## config.mk

```make
export PLATFORM = ihp-sg13g2
export DESIGN_NAME = alu_arbiter_2ch
export DESIGN_NICKNAME = d
export VERILOG_FILES = /design/src/rtl/alu_pkg.sv /design/src/rtl/alu_4bit.sv /design/src/rtl/alu_arbiter_2ch.sv
export SDC_FILE = /design/constraint.sdc
export NUM_CORES = 1
export LEC_CHECK = 0
export ABC_AREA = 1
export BUFFER_PORTS_ARGS = -buffer_cell sg13g2_buf_2
export CORE_MARGIN = 22
export CORE_UTILIZATION = 49
export DETAILED_ROUTE_END_ITERATION = 7
export MAX_ROUTING_LAYER = Metal4
export PLACE_DENSITY = 0.87
export SLEW_MARGIN = 20
export SYNTH_ARGS = -nofsm -noshare
export SYNTH_HDL_FRONTEND = slang
export SYNTH_HIERARCHICAL = 1
export SYNTH_SLANG_ARGS = --single-unit
```

## constraint.sdc

```tcl
create_clock -name clk -period 1.05 [get_ports clk]
set_clock_uncertainty 0.1 [all_clocks]
set_input_delay 0.2625 -clock clk [delete_from_list [all_inputs] [get_ports clk]]
set_output_delay 0.2625 -clock clk [all_outputs]
set_load 0.03 [all_outputs]
```

## src/rtl/alu_pkg.sv

```systemverilog
// Shared definitions for the two-channel ALU arbiter.
//   - ALU opcode encodings (OP_ADD .. OP_XOR); codes above OP_XOR are illegal.
//   - Arbiter FSM state encoding (ST_IDLE, ST_EXEC, ST_HOLD).
//   - is_legal_op(): 1 when an opcode is one the ALU implements.
package alu_pkg;

    localparam int unsigned ALU_DATA_W = 4;
    localparam int unsigned ALU_OP_W   = 3;

    localparam logic [ALU_OP_W-1:0] OP_ADD = 3'b000;
    localparam logic [ALU_OP_W-1:0] OP_SUB = 3'b001;
    localparam logic [ALU_OP_W-1:0] OP_AND = 3'b010;
    localparam logic [ALU_OP_W-1:0] OP_OR  = 3'b011;
    localparam logic [ALU_OP_W-1:0] OP_XOR = 3'b100;

    typedef enum logic [1:0] {
        ST_IDLE = 2'd0,
        ST_EXEC = 2'd1,
        ST_HOLD = 2'd2
    } state_e;

    function automatic logic is_legal_op(input logic [ALU_OP_W-1:0] op);
        return (op <= OP_XOR);
    endfunction

endpackage

```

## src/rtl/alu_4bit.sv

```systemverilog
// Combinational 4-bit ALU.
// Ports:
//   a_i, b_i  operands
//   op_i      opcode (see alu_pkg)
//   y_o       result
//   carry_o   carry out for ADD, borrow for SUB, 0 otherwise
// Illegal opcodes produce y_o = 0, carry_o = 0.
module alu_4bit
    import alu_pkg::*;
(
    input  logic [3:0] a_i,
    input  logic [3:0] b_i,
    input  logic [2:0] op_i,
    output logic [3:0] y_o,
    output logic       carry_o
);

    logic [4:0] wide;

    always_comb begin
        wide    = 5'd0;
        y_o     = 4'd0;
        carry_o = 1'b0;
        case (op_i)
            OP_ADD: begin
                wide    = {1'b0, a_i} + {1'b0, b_i};
                y_o     = wide[3:0];
                carry_o = wide[4];
            end
            OP_SUB: begin
                // Bit 4 of the zero-extended difference is the borrow.
                wide    = {1'b0, a_i} - {1'b0, b_i};
                y_o     = wide[3:0];
                carry_o = wide[4];
            end
            OP_AND:  y_o = a_i & b_i;
            OP_OR:   y_o = a_i | b_i;
            OP_XOR:  y_o = a_i ^ b_i;
            default: y_o = 4'd0;
        endcase
    end

endmodule

```

## src/rtl/alu_arbiter_2ch.sv

```systemverilog
// Two-channel round-robin front end for a single alu_4bit.
// Each accepted request is captured, evaluated for one cycle (EXEC), and
// returned as a registered response held until the consumer accepts it.
// Ports:
//   clk, rst_n                    clock, asynchronous active-low reset
//   reqN_valid/ready/a/b/op       requester N handshake and payload (N = 0, 1)
//   rsp_valid/ready               response handshake
//   rsp_y, rsp_carry, rsp_err     result, carry/borrow, illegal-opcode flag
//   rsp_id                        requester that issued the response
//   busy                          FSM is not idle
// DATA_W and OP_W are fixed by alu_4bit; other values are not supported.
module alu_arbiter_2ch
    import alu_pkg::*;
#(
    parameter int unsigned DATA_W = 4,
    parameter int unsigned OP_W   = 3
) (
    input  logic              clk,
    input  logic              rst_n,

    input  logic              req0_valid,
    output logic              req0_ready,
    input  logic [DATA_W-1:0] req0_a,
    input  logic [DATA_W-1:0] req0_b,
    input  logic [OP_W-1:0]   req0_op,

    input  logic              req1_valid,
    output logic              req1_ready,
    input  logic [DATA_W-1:0] req1_a,
    input  logic [DATA_W-1:0] req1_b,
    input  logic [OP_W-1:0]   req1_op,

    output logic              rsp_valid,
    input  logic              rsp_ready,
    output logic [DATA_W-1:0] rsp_y,
    output logic              rsp_carry,
    output logic              rsp_id,
    output logic              rsp_err,

    output logic              busy
);

    state_e state_q, state_d;

    logic              last_grant_q;
    logic [DATA_W-1:0] opa_q, opb_q;
    logic [OP_W-1:0]   opc_q;
    logic              opid_q;

    logic              rsp_valid_q;
    logic [DATA_W-1:0] rsp_y_q;
    logic              rsp_carry_q;
    logic              rsp_id_q;
    logic              rsp_err_q;

    logic              grant_valid;
    logic              grant_id;

    logic [DATA_W-1:0] alu_y;
    logic              alu_carry;
    logic              op_legal;
    logic [DATA_W-1:0] res_y;
    logic              res_carry;

    alu_4bit u_alu (
        .a_i     (opa_q),
        .b_i     (opb_q),
        .op_i    (opc_q),
        .y_o     (alu_y),
        .carry_o (alu_carry)
    );

    // Illegal opcodes force a clean zero result regardless of the ALU output.
    always_comb begin
        op_legal  = is_legal_op(opc_q);
        res_y     = op_legal ? alu_y : '0;
        res_carry = op_legal ? alu_carry : 1'b0;
    end

    // Next-state and grant. The rst_n term keeps both readies low during reset.
    always_comb begin
        state_d     = state_q;
        grant_valid = 1'b0;
        grant_id    = 1'b0;
        case (state_q)
            ST_IDLE: begin
                if (rst_n && (req0_valid || req1_valid)) begin
                    grant_valid = 1'b1;
                    // On contention, favour the channel that did not win last.
                    grant_id    = (req0_valid && req1_valid) ? ~last_grant_q : req1_valid;
                    state_d     = ST_EXEC;
                end
            end
            ST_EXEC: state_d = ST_HOLD;
            ST_HOLD: begin
                if (rsp_valid_q && rsp_ready) begin
                    state_d = ST_IDLE;
                end
            end
            default: state_d = ST_IDLE;
        endcase
        req0_ready = grant_valid & ~grant_id;
        req1_ready = grant_valid & grant_id;
    end

    always_ff @(posedge clk or negedge rst_n) begin
        if (!rst_n) begin
            state_q      <= ST_IDLE;
            last_grant_q <= 1'b1;
            opa_q        <= '0;
            opb_q        <= '0;
            opc_q        <= '0;
            opid_q       <= 1'b0;
            rsp_valid_q  <= 1'b0;
            rsp_y_q      <= '0;
            rsp_carry_q  <= 1'b0;
            rsp_id_q     <= 1'b0;
            rsp_err_q    <= 1'b0;
        end else begin
            state_q <= state_d;
            if (grant_valid) begin
                last_grant_q <= grant_id;
                opid_q       <= grant_id;
                opa_q        <= grant_id ? req1_a  : req0_a;
                opb_q        <= grant_id ? req1_b  : req0_b;
                opc_q        <= grant_id ? req1_op : req0_op;
            end
            if (state_q == ST_EXEC) begin
                rsp_valid_q <= 1'b1;
                rsp_y_q     <= res_y;
                rsp_carry_q <= res_carry;
                rsp_id_q    <= opid_q;
                rsp_err_q   <= ~op_legal;
            end else if (state_q == ST_HOLD && rsp_ready) begin
                rsp_valid_q <= 1'b0;
            end
        end
    end

    assign rsp_valid = rsp_valid_q;
    assign rsp_y     = rsp_y_q;
    assign rsp_carry = rsp_carry_q;
    assign rsp_id    = rsp_id_q;
    assign rsp_err   = rsp_err_q;
    assign busy      = (state_q != ST_IDLE);

endmodule
```

# Word level (Yosys, flattened, before mapping)
# Cells that the tools add are included.
totals:
  ff_bits: 23
  input_bits: 27
  output_inout_bits: 11
  elab_cells: 57
classes:
  add_sub_neg: 2
  n_lt_le_gt_ge: 1
  n_eq_ne: 8
  muxes: 17
  bitwise_logic: 8
  reduce_logical: 10
op_table:
  columns: ["cell", "n"]
  rows:
  - ["4-bit case mux with 5 select lines", 1]
  - ["4-bit 2-to-1 mux", 3]
  - ["1-bit 2-to-1 mux", 8]
  - ["3-bit by 2-bit == test with 1-bit output (second input constant)", 2]
  - ["2-bit case mux with 3 select lines", 1]
  - ["4-bit by 4-bit adder with 5-bit output", 1]
  - ["4-bit by 4-bit subtractor with 5-bit output", 1]
  - ["4-bit AND", 1]
  - ["1-bit logical AND", 4]
  - ["2-bit 2-to-1 mux", 2]
  - ["2-bit != test (second input constant)", 2]
  - ["4-bit OR", 1]
  - ["2-bit nonzero test", 2]
  - ["4-bit bitwise XOR", 1]
  - ["3-bit by 1-bit == test with 1-bit output (second input constant)", 1]
  - ["3-bit == test (second input constant)", 1]
  - ["3-bit <= comparator (second input constant)", 1]
  - ["3-bit zero test", 1]
  - ["3-bit 2-to-1 mux", 1]
  - ["1-bit inverter", 3]
  - ["1-bit AND", 2]
  - ["2-bit by 1-bit == test with 1-bit output (second input constant)", 1]
  - ["2-bit == test (second input constant)", 1]
  - ["2-bit zero test", 1]
  - ["3 further kinds", 3]

# Logic depth before layout (Yosys ltp)
# Gate-level depths: netlist of run 1.
depth:
  depth_word: 6
  ltp_mapped: 11
  ltp_nobuf: 11

# By module
# Netlist of run 1, hierarchy kept.
modules_own_cells:
  columns: ["mod", "n_inst", "cells_each", "area_each_um2"]
  rows:
  - ["alu_arbiter_2ch", 1, 124, 1974.1]
  - ["alu_4bit", 1, 72, 653.1]

# Worst setup path before layout of run 1
# Ideal clock, no wire load.
synth_timing:
  kind: "input to output"
  start: "in req1_valid"
  end: "out req1_ready"
  t_arrival_ns: 0.752
  t_required_ns: 0.687
  path_slack_ns: -0.065
  stages: 5
  n_path_buf: 1
  path_cell_list: "inv_1 > a21oi_2 > inv_1 > buf_4 > nor2_1"
synth_between:
  elab_chain_cells: 5
synth_lines:
  columns: ["item", "line", "rtl"]
  rows:
  - ["from (decl)", "alu_arbiter_2ch.sv:27", "input logic req1_valid,"]
  - ["1-bit logical AND / 1-bit logical OR (equally long branches)", "alu_arbiter_2ch.sv:90, alu_arbiter_2ch.sv:87", null]
  - ["1-bit 2-to-1 mux / 1-bit logical AND (equally long branches)", "alu_arbiter_2ch.sv:90, alu_arbiter_2ch.sv:87", null]
  - ["1-bit 2-to-1 mux", "alu_arbiter_2ch.sv:87", "if (rst_n && (req0_valid || req1_valid)) begin"]
  - ["1-bit 2-to-1 mux", "alu_arbiter_2ch.sv:85", "case (state_q)"]
  - ["1-bit AND *", "alu_arbiter_2ch.sv:103", "req1_ready = grant_valid & grant_id;"]
  - ["to (decl)", "alu_arbiter_2ch.sv:28", "output logic req1_ready,"]
# Mark *: on every way between the ends. The rest lies on a longest branch, timed or not.

# Worst setup path after layout of run 1
layout_timing:
  start: "reg last_grant_q"
  end: "out req0_ready"
layout_between:
  elab_chain_cells: 6
layout_lines:
  columns: ["item", "line", "rtl"]
  rows:
  - ["from (decl)", "alu_arbiter_2ch.sv:45", "logic last_grant_q;"]
  - ["from (signal assigned)", "alu_arbiter_2ch.sv:122", "last_grant_q <= grant_id;"]
  - ["1-bit inverter", "alu_arbiter_2ch.sv:90", "grant_id = (req0_valid && req1_valid) ? ~last_grant_q : req1_valid;"]
  - ["1-bit 2-to-1 mux", "alu_arbiter_2ch.sv:90", null]
  - ["1-bit 2-to-1 mux", "alu_arbiter_2ch.sv:87", null]
  - ["1-bit 2-to-1 mux", "alu_arbiter_2ch.sv:85", null]
  - ["1-bit inverter", "alu_arbiter_2ch.sv:102", "req0_ready = grant_valid & ~grant_id;"]
  - ["1-bit AND", "alu_arbiter_2ch.sv:102", null]
  - ["to (decl)", "alu_arbiter_2ch.sv:22", "output logic req0_ready,"]
# Every way passes these cells.

==> results of run 1 <==
==> power breakdown <==
| part | internal [mW] | switching (mW) |
|---|---|---|
| clock | 0.178 | 0.177 |
| sequential | 1.17 | 0 |
| combinational | 0.0414 | 0.0371 |
| total | 1.39 | 0.215 |
==> worst max-delay path, cell delays in order (launching register included) <==
cell      delay (ns)
dfrbpq_1        0.18
inv_2           0.03
a21oi_2         0.08
buf_2           0.10
nor2_2          0.09
buf_8           0.11
==> cell families after synthesis <==
group / Yosys count / share of synthesized area
AND/OR/NAND/NOR: 108 / 0.361
flip-flops: 23 / 0.429
buffers and inverters: 32 / 0.0822
XOR/XNOR: 2 / 0.0111
AO/OA/AOI/OAI: 31 / 0.117
==> sequential cells by signal, indices dropped and copies added (netlist names) <==
signal	flops
rsp_carry	1
rsp_err	1
last_grant_q	1
rsp_y	4
opc_q	3
rsp_valid	1
opb_q	4
state_q	2
opa_q	4
rsp_id	1
opid_q	1
==> cell usage after synthesis, drive strengths merged <==
library cell  instances  share of area
a21o                  1         0.0048
nand2b                8          0.032
nand3                30           0.10
inv                  28          0.059
a22oi                 3          0.012
nor2b                 5          0.021
buf                   4          0.023
xor2                  1         0.0055
dfrbpq               23           0.43
nand2                46           0.14
nor3                  5          0.017
xnor2                 1         0.0055
a21oi                16          0.061
o21ai                11          0.038
nand3b                1         0.0048
nor2                 13          0.041
==> layout by cell type, fill, tap and decap left out <==
cell / netlist / routed
nor2b_2: 3 / 3
nand2b_2: 2 / 2
nand3_1: 30 / 30
xnor2_1: 1 / 1
inv_4: 0 / 1
nor3_1: 5 / 2
inv_1: 27 / 23
nor2_2: 4 / 7
a21o_1: 1 / 1
xor2_1: 1 / 1
nor2_1: 9 / 6
buf_8: 1 / 3
nor3_2: 0 / 3
a21oi_2: 3 / 4
nand3b_1: 1 / 1
dfrbpq_1: 23 / 17
buf_2: 1 / 39
nand2b_1: 6 / 6
inv_2: 1 / 5
a22oi_1: 3 / 3
buf_1: 0 / 58
nor2b_1: 2 / 2
a21oi_1: 13 / 12
nand2_1: 36 / 35
dfrbpq_2: 0 / 6
buf_4: 2 / 9
nand2_2: 10 / 11
o21ai_1: 11 / 11
==> per-stage QoR <==
stage               setup slack [ns]  setup TNS [ns]  total power, mW  cell area [um2]  hold WS, ns
global route                  -0.131          -0.804             1.65             3610        0.150
global placement             -0.0284          -0.115             1.25             3290        0.177
CTS                          -0.0505          -0.196             1.61             3570        0.151
finish                       -0.0840          -0.302             1.60             3610        0.157
detailed placement           -0.0783          -0.772             1.25             3290        0.182
floorplan                    0.00389               0             1.20             2630        0.170
==> area by class of cell <==
class,count,area (um2)
fillers,270,1630
repair buffers,104,904
inverters,28,167
multi-input cells,141,1330
clock buffers,5,72.6
clock inverters,1,5.44
flip-flops and latches,23,1140
==> worst paths after layout <==
| path | from | end | slack (ns) | cells after the start |
|---|---|---|---|---|
| setup / recovery | last_grant_q | req0_ready | -0.08 | 5 |
| hold / removal | req1_op[2] | opc_q[2] | 0.16 | 3 |
| setup reg to reg | opc_q[2] | rsp_y[2] | -0.06 | 7 |
| hold reg to reg | rsp_y[1] | rsp_y[1] | 0.19 | 2 |
| max in group asynchronous | rst_n | opa_q[2] | 0.18 | 4 |
| min in group asynchronous | rst_n | rsp_y[3] | 0.39 | 2 |
==> what timing repair did <==
item | in CTS | in global routing
pin swaps | 10 | 7
resized for setup | 19 | 7
hold endpoints to repair | 0 | 0
setup buffers | 16 | 6
endpoints found under the setup margin | 7 | 12
==> metal layers <==
layer,part of all wire,wire [um],vias to the layer above,GRT usage
Metal2,0.55,3300,680,0.157
Metal5,0,0,-,-
Metal3,0.40,2420,45,0.0866
Metal1,-,-,868,-
Metal4,0.051,310,0,0.00346
==> out/qor.csv, run 1 <==
metric;value;unit
vias per cell;5.27;
violated checks;setup timing;
RSZ-0062 raised after global routing;yes;
Peak supply drop;4.93;mV
die area;0.0137;mm2
core area;0.00524;mm2
mean post-synth cell area;13.4;um2
drt wl/cell;20.0;um
PortBufs;37;
Tapcell Cnt;0;
die height;117;um
Final nets;330;
Finished Core Util;0.689;
GRT overflow;0;
sequential cell area fraction in the yosys report;0.429;
Mapped Cells;196;
HP Class;primary input to flip-flop;
initial cell density of the core;0.501;
clock buffer depth;2;
ratio of cells with drive above 1 in the final layout;0.308;
final std cells w/o fill;302;
Worst-path clk slew;0.04;ns
Rows;19;
crit path max fanout;3;
cts-stage hold buffer count;0;
vias in the first global route;1512;
max-fanout violation count;0;
first-pass GRT wire length;9220;um
Residual DRC;0;
H-tree Lvls;2;
status;finished with violations;
post-route ant nets;0;
number of synthesized register bits;23;
initial antenna violation count;0;
Power Dens Cells;443;mW/mm2
Slew @ Worst Pin;0.211;ns
clock sink total;23;
synthesized area;0.00263;mm2
Lkg Pwr;125;nW
critical path type;flip-flop to primary output;
Final Max Slew Viols;0;
Worst setup EP type;primary output;
total track usage;0.0827;
Worst EP arrival;0.77;ns
type of origin of the critical path;flip-flop;
final hold vios;0;
Root Buffer Master;buf_4;
Synth Warn #;4;
CTS Buf Count;5;
routed via count;1593;
hpwl dp;4490;um
syn_nets;223;
synthesis-to-layout area growth;37.5;%
endpoints failing setup;7;
Initial DRC Count;87;
Slew Limit Headroom;0.916;
fin crit share;1.08;
Yosys cell types;24;
I/O pin count;38;
Crit path required time;0.69;ns
clock insertion delay at the later pin of the skew report;0.19;ns
CTS tree;built;
min Tclk post-route;1.13;ns
Fmax;882;MHz
Total Routed Length;6030;um
placed cell count;278;
die width;117;um
# diodes;0;
gpl congestion;0.672;
post-route setup slack;-0.0840;ns
maximum number of pins on one net before global-route repair;9;
drt pass-1 iters;4;
max cap viols;0;
(Power assumes the default switching activity.)
==> run 2: changes to the inputs <==
==> constraint.sdc (replaced) <==
create_clock -name clk -period 1.05 [get_ports clk]
set_clock_uncertainty 0.1 [all_clocks]
set_input_delay 0.2625 -clock clk [delete_from_list [all_inputs] [get_ports clk]]
set_output_delay 0.2625 -clock clk [all_outputs]
set_load 0.05 [all_outputs]
==> run 2 against run 1 <==
Largest cell class unchanged; worst setup slack worse by 0.031 ns; the run still ends with setup timing unresolved; cell count is 2.0% higher; clock power is 5% higher; largest power group unchanged; non-clock buffer count is 6 higher; maximum frequency is 2.7% lower; utilization is 2.6 points higher; via count is 7.0% higher.
==> out/qor.csv, run 2 (synthesis gave the netlist of run 1 again) <==
metric;value;unit;change
drt pass-1 iters;4;;unchanged
violated checks;setup timing;;
Metal2 wire length;3580;um;+8.6%
Worst-path clk slew;0.05;ns;about the same
final std cells w/o fill;308;;+2.0%
total track usage;0.0882;;+0.00550
final hold vios;0;;unchanged
Residual DRC;0;;unchanged
hpwl dp;4600;um;+2.5%
Peak supply drop;4.91;mV;-0.33%
first-pass GRT wire length;9780;um;+6.2%
Final Max Slew Viols;0;;unchanged
clock insertion delay at the later pin of the skew report;0.20;ns;about the same
CTS Buf Count;5;;unchanged
synthesis-to-layout area growth;42.7;%;
commonest cells after routing, fill and taps aside;buf_1 (57), buf_2 (43), nand2_1 (35), nand3_1 (30), inv_1 (21);;
placed cell count;278;;unchanged
Root Buffer Master;buf_4;;
post-route ant nets;0;;unchanged
initial cell density of the core;0.501;;unchanged
# diodes;0;;unchanged
Initial DRC Count;101;;+16%
Finished Core Util;0.716;;+0.0263
die width;117;um;unchanged
Metal3 wire len;2740;um;+13%
Reg-to-Reg End;last_grant_q;;
core area;0.00524;mm2;unchanged
vias per cell;5.54;;+4.9%
fill count;259;;-4.1%
cts-stage hold buffer count;0;;unchanged
routed via count;1705;;+7.0%
R2R cell count;11;;+4
crit path max fanout;3;;unchanged
Slew @ Worst Pin;0.223;ns;+0.0129 ns
GRT overflow;0;;unchanged
Power Dens Cells;434;mW/mm2;-1.9%
PortBufs;37;;unchanged
Total Routed Length;6650;um;+10%
critical path type;flip-flop to primary output;;
clock buffer depth;2;;unchanged
clock sink total;23;;unchanged
gpl congestion;0.670;;-0.28%
Design Power;1.63;mW;+1.8%
H-tree Lvls;2;;unchanged
I/O pin count;38;;unchanged
endpoints failing setup;14;;+7
Fmax;858;MHz;-2.7%
post-route setup slack;-0.115;ns;-0.0313 ns
Worst EP arrival;0.80;ns;+0.03 ns
commonest non-fill, non-tap cell in the layout;buf_1;;
Rows;19;;unchanged
max cap viols;0;;unchanged
HP Class;primary input to flip-flop;;
Lkg Pwr;118;nW;-5.6%
hold wc startpoint;req0_b[1];;
Final nets;336;;+1.8%
ratio of cells with drive above 1 in the final layout;0.354;;+0.0459
RSZ-0062 raised after global routing;yes;;
Post-Route Setup TNS;-0.852;ns;-0.550 ns
die height;117;um;unchanged
Crit path required time;0.69;ns;about the same
max-fanout violation count;0;;unchanged
type of origin of the critical path;flip-flop;;
CTS tree;built;;
Tapcell Cnt;0;;unchanged
sequential cell area;0.00114;mm2;+0.48%
Hold Path End;opb_q[1];;
Placed Area;0.00332;mm2;+0.72%
min Tclk post-route;1.17;ns;+0.0313 ns
R2R setup slack;-0.09;ns;-0.03 ns
hold path depth;3;;unchanged
maximum number of pins on one net before global-route repair;9;;unchanged
vias in the first global route;1585;;+4.8%
fin crit share;1.11;;+0.0298
initial antenna violation count;0;;unchanged
Slew Limit Headroom;0.911;;-0.00516
drt wl/cell;21.6;um;+8.2%
die area;0.0137;mm2;unchanged
status;finished with violations;;
Worst setup EP type;primary output;;
Final Cell Area;0.00375;mm2;+3.8%
WL Metal4;330;um;+6.5%
Worst R2R Start;last_grant_q;;
multi-input logic area;0.00134;mm2;+1.2%
run 2: metal layers:
layer / GRT usage / part of all wire
Metal4: 0 / 0.050
Metal2: 0.168 / 0.54
Metal3: 0.0947 / 0.41
Metal5: - / 0
run 2: worst max path at each step:
stage | from | endpoint | slack, ns | cells after the start
2_1_floorplan | rst_n | req1_ready | -0.001 | 3
3_3_place_gp | req0_valid | req1_ready | -0.04 | 6
3_5_place_dp | opb_q[2] | rsp_y[3] | -0.1 | 10
4_1_cts | last_grant_q | req1_ready | -0.09 | 5
5_1_grt | last_grant_q | req1_ready | -0.15 | 5
6_report | last_grant_q | req0_ready | -0.12 | 5
run 2: area by class of cell:
class	instances	area share
Multi-Input combinational cell	141	0.358
Inverter	28	0.0464
Clock buffer	5	0.0194
Clock inverter	1	0.00145
Timing Repair Buffer	110	0.270
Sequential cell	23	0.305
run 2: repair_timing:
action                                  CTS  global route
pin swaps                                 7            23
gates resized for setup                  13            27
endpoints found under the setup margin    7            20
setup buffers                            20             9
run 2: metrics by stage:
stage | hold WS (ns) | setup slack [ns]
detailed placement | 0.182 | -0.0995
global route | 0.141 | -0.152
global placement | 0.179 | -0.0369
finish | 0.151 | -0.115
floorplan | 0.170 | -0.00122
CTS | 0.146 | -0.0861
run 2: worst max-delay path: stages, from the launching register on:
cell and delay, ns:
dfrbpq_1 0.20, inv_2 0.05, a21oi_2 0.08, buf_8 0.09
nor2_2 0.07, buf_8 0.11
run 2: where the power goes:
part	total, mW	internal, mW	switching (mW)
Combinational	0.0887	0.0480	0.0406
Sequential	1.17	1.17	0
Clock	0.375	0.179	0.196
==> run 3: changes to the inputs <==
--- a/config.mk
+++ b/config.mk
@@ -8,10 +8,11 @@
 export ABC_AREA = 1
 export BUFFER_PORTS_ARGS = -buffer_cell sg13g2_buf_2
 export CORE_MARGIN = 22
-export CORE_UTILIZATION = 49
+export CORE_UTILIZATION = 35
+export CTS_CLUSTER_DIAMETER = 100
 export DETAILED_ROUTE_END_ITERATION = 7
 export MAX_ROUTING_LAYER = Metal4
-export PLACE_DENSITY = 0.87
+export PLACE_DENSITY = 0.66
 export SLEW_MARGIN = 20
 export SYNTH_ARGS = -nofsm -noshare
 export SYNTH_HDL_FRONTEND = slang
==> constraint.sdc (replaced) <==
create_clock -name clk -period 1.46 [get_ports clk]
set_clock_uncertainty 0.1 [all_clocks]
set_input_delay 0.365 -clock clk [delete_from_list [all_inputs] [get_ports clk]]
set_output_delay 0.365 -clock clk [all_outputs]
set_load 0.05 [all_outputs]
==> run 3 against run 2 <==
The flow now finishes without violations; design area is 18% lower; clock power is 30% lower; wire length is 25% lower; via count is 22% lower; first-iteration DRC count is 66% lower.
==> out/qor.csv, run 3 (synthesis gave the netlist of run 1 again) <==
metric;value;unit;change
Design Power;1.15;mW;-29%
NetSw;158;uW;-33%
Cell Int Power;990;uW;-29%
initial antenna violation count;0;;unchanged
min Tclk post-route;1.36;ns;
max cap viols;0;;unchanged
total track usage;0.0580;;-0.0302
fin crit share;0.934;;
type of origin of the critical path;primary input;;
CTS tree;built;;
Total Routed Length;4970;um;-25%
clock sink total;23;;unchanged
R2R cell count;8;;-3
Post-Route Setup TNS;0;ns;+0.852 ns
HP Class;flip-flop to flip-flop;;
CTS Buf Count;5;;unchanged
Placed Area;0.00301;mm2;-9.2%
maximum number of pins on one net before global-route repair;9;;unchanged
Worst EP arrival;0.90;ns;+0.10 ns
Slew @ Worst Pin;0.244;ns;+0.0207 ns
Stages on worst setup path;5;;unchanged
Residual DRC;0;;unchanged
final hold vios;0;;unchanged
Slew Limit Headroom;0.903;;-0.00825
Final nets;276;;-18%
Rows;22;;+3
gpl congestion;0.670;;about the same
status;complete, no violations;;
vias in the first global route;1426;;-10%
Peak supply drop;2.81;mV;-43%
CP Launch Point;rst_n;;
fill count;486;;+88%
routed via count;1336;;-22%
GRT overflow;0;;unchanged
Crit path required time;1.00;ns;+0.31 ns
drt pass-1 iters;4;;unchanged
first-pass GRT wire length;8070;um;-18%
switching portion of total power;0.137;;-0.00798
ratio of cells with drive above 1 in the final layout;0.266;;-0.0878
vias per cell;5.39;;-2.7%
family with the most delay on the worst path;simple AND/OR/NAND/NOR gates;;
die height;131;um;+11%
Lkg Pwr;263;nW;+120%
Worst R2R Start;opc_q[0];;
# diodes;0;;unchanged
Final Cell Area;0.00309;mm2;-18%
Power Dens Cells;372;mW/mm2;-14%
PortBufs;37;;unchanged
clock insertion delay at the later pin of the skew report;0.19;ns;about the same
commonest cells after routing, fill and taps aside;buf_2 (37), nand2_1 (36), nand3_1 (30), inv_1 (28), dfrbpq_1 (23);;
critical path type;primary input to primary output;;
commonest non-fill, non-tap cell in the layout;buf_2;;
Top cell by count, worst path;buf_2;;
Critical Path End;req0_ready;;
post-route ant nets;0;;unchanged
die area;0.0171;mm2;+24%
Gates resized, CTS repair;0;;-13
core area;0.00719;mm2;+37%
Reg-to-Reg End;rsp_y[3];;
die width;131;um;+11%
synthesis-to-layout area growth;17.6;%;
H-tree Lvls;2;;unchanged
drt wl/cell;20.0;um;-7.2%
Tapcell Cnt;0;;unchanged
Initial DRC Count;34;;-66%
crit-path cells;buf_2 -> nor2b_1 -> nand2_2 -> nor2_1 -> buf_2;;
Final Max Slew Viols;0;;unchanged
Worst setup EP type;primary output;;
I/O pin count;38;;unchanged
endpoints failing setup;0;;-14
setup bufs post-CTS;0;;-100%
clock buffer depth;2;;unchanged
max-fanout violation count;0;;unchanged
clock power share;0.228;;-0.002
hpwl dp;4210;um;-8.4%
crit path max fanout;3;;unchanged
Worst path slowest cell;buf_2;;
R2R setup slack;0.28;ns;+0.37 ns
Worst-path clk slew;0.04;ns;about the same
cts-stage hold buffer count;0;;unchanged
initial cell density of the core;0.366;;-0.136
max incr delay on CP;0.17;ns;-0.03 ns
Fmax;733;MHz;
Root Buffer Master;buf_4;;
Worst Path Buf+Inv;2;;-1
combinational power share;0.042;;-0.012
RSZ-0062 raised after global routing;no;;
Sequential Power Share;0.729;;+0.014
## run 3: cell count changes in the layout (fill, tap and decap cells not counted), moves of 3 or more
cell	before	now
buf_1	57	12
dfrbpq_1	14	23
dfrbpq_2	9	0
inv_1	21	28
buf_2	43	37
buf_8	7	1
inv_2	6	1
nor2_1	5	9
nor2_2	8	4
buf_4	8	5
nor3_1	2	5
nor3_2	3	0
## run 3: metrics by stage
step | hold WS, ns | worst slack (ns) | std cells | utilization
2_1_floorplan | 0.170 | 0.0254 | 196 | -
3_3_place_gp | 0.182 | 0.101 | 242 | 0.419
3_5_place_dp | 0.183 | 0.0948 | 242 | 0.419
4_1_cts | 0.195 | 0.0954 | 248 | 0.430
5_1_grt | 0.207 | 0.0440 | 248 | 0.430
6_report | 0.191 | 0.0963 | 248 | 0.430
## run 3: worst register-to-register path, delay by kind of cell (launching register included)
family | cells | stage delay, ns
AO/OA/AOI/OAI | 1 | 0.08
flip-flops | 1 | 0.28
AND/OR/NAND/NOR | 4 | 0.39
buffers and inverters | 3 | 0.22
## run 3: routing by layer
| layer | GRT usage | routed length [um] |
|---|---|---|
| Metal2 | 0.0913 | 2330 |
| Metal3 | 0.0766 | 2550 |
| Metal4 | 0 | 97 |
| Metal5 | - | 0 |
## run 3: worst min-delay path by stage
stage / startpoint / endpoint / slack, ns / cells after the start
2_1_floorplan: opid_q / rsp_id / 0.17 / 2
3_3_place_gp: rsp_y[1] / rsp_y[1] / 0.18 / 2
3_5_place_dp: rsp_y[0] / rsp_y[0] / 0.18 / 2
4_1_cts: rsp_y[0] / rsp_y[0] / 0.20 / 2
5_1_grt: rsp_y[0] / rsp_y[0] / 0.21 / 2
6_report: rsp_y[0] / rsp_y[0] / 0.19 / 2
## run 3: cell type report
cell class / count / area [um2] / area share
multi-input cells: 141 / 1280 / 0.416
flip-flops and latches: 23 / 1130 / 0.365
inverters: 28 / 154 / 0.0499
clock inverters: 1 / 5.44 / 0.00176
repair buffers: 50 / 446 / 0.144
clock buffers: 5 / 72.6 / 0.0235
## run 3: power by group through the flow
stage / registers, mW / clock network [mW] / logic, mW
after floorplan: 0.848 / 0 / 0.0129
after CTS: 0.837 / 0.268 / 0.0492
after detailed placement: 0.848 / 0 / 0.0490
after global placement: 0.848 / 0 / 0.0492
after global routing: 0.836 / 0.289 / 0.0530
final: 0.837 / 0.262 / 0.0487
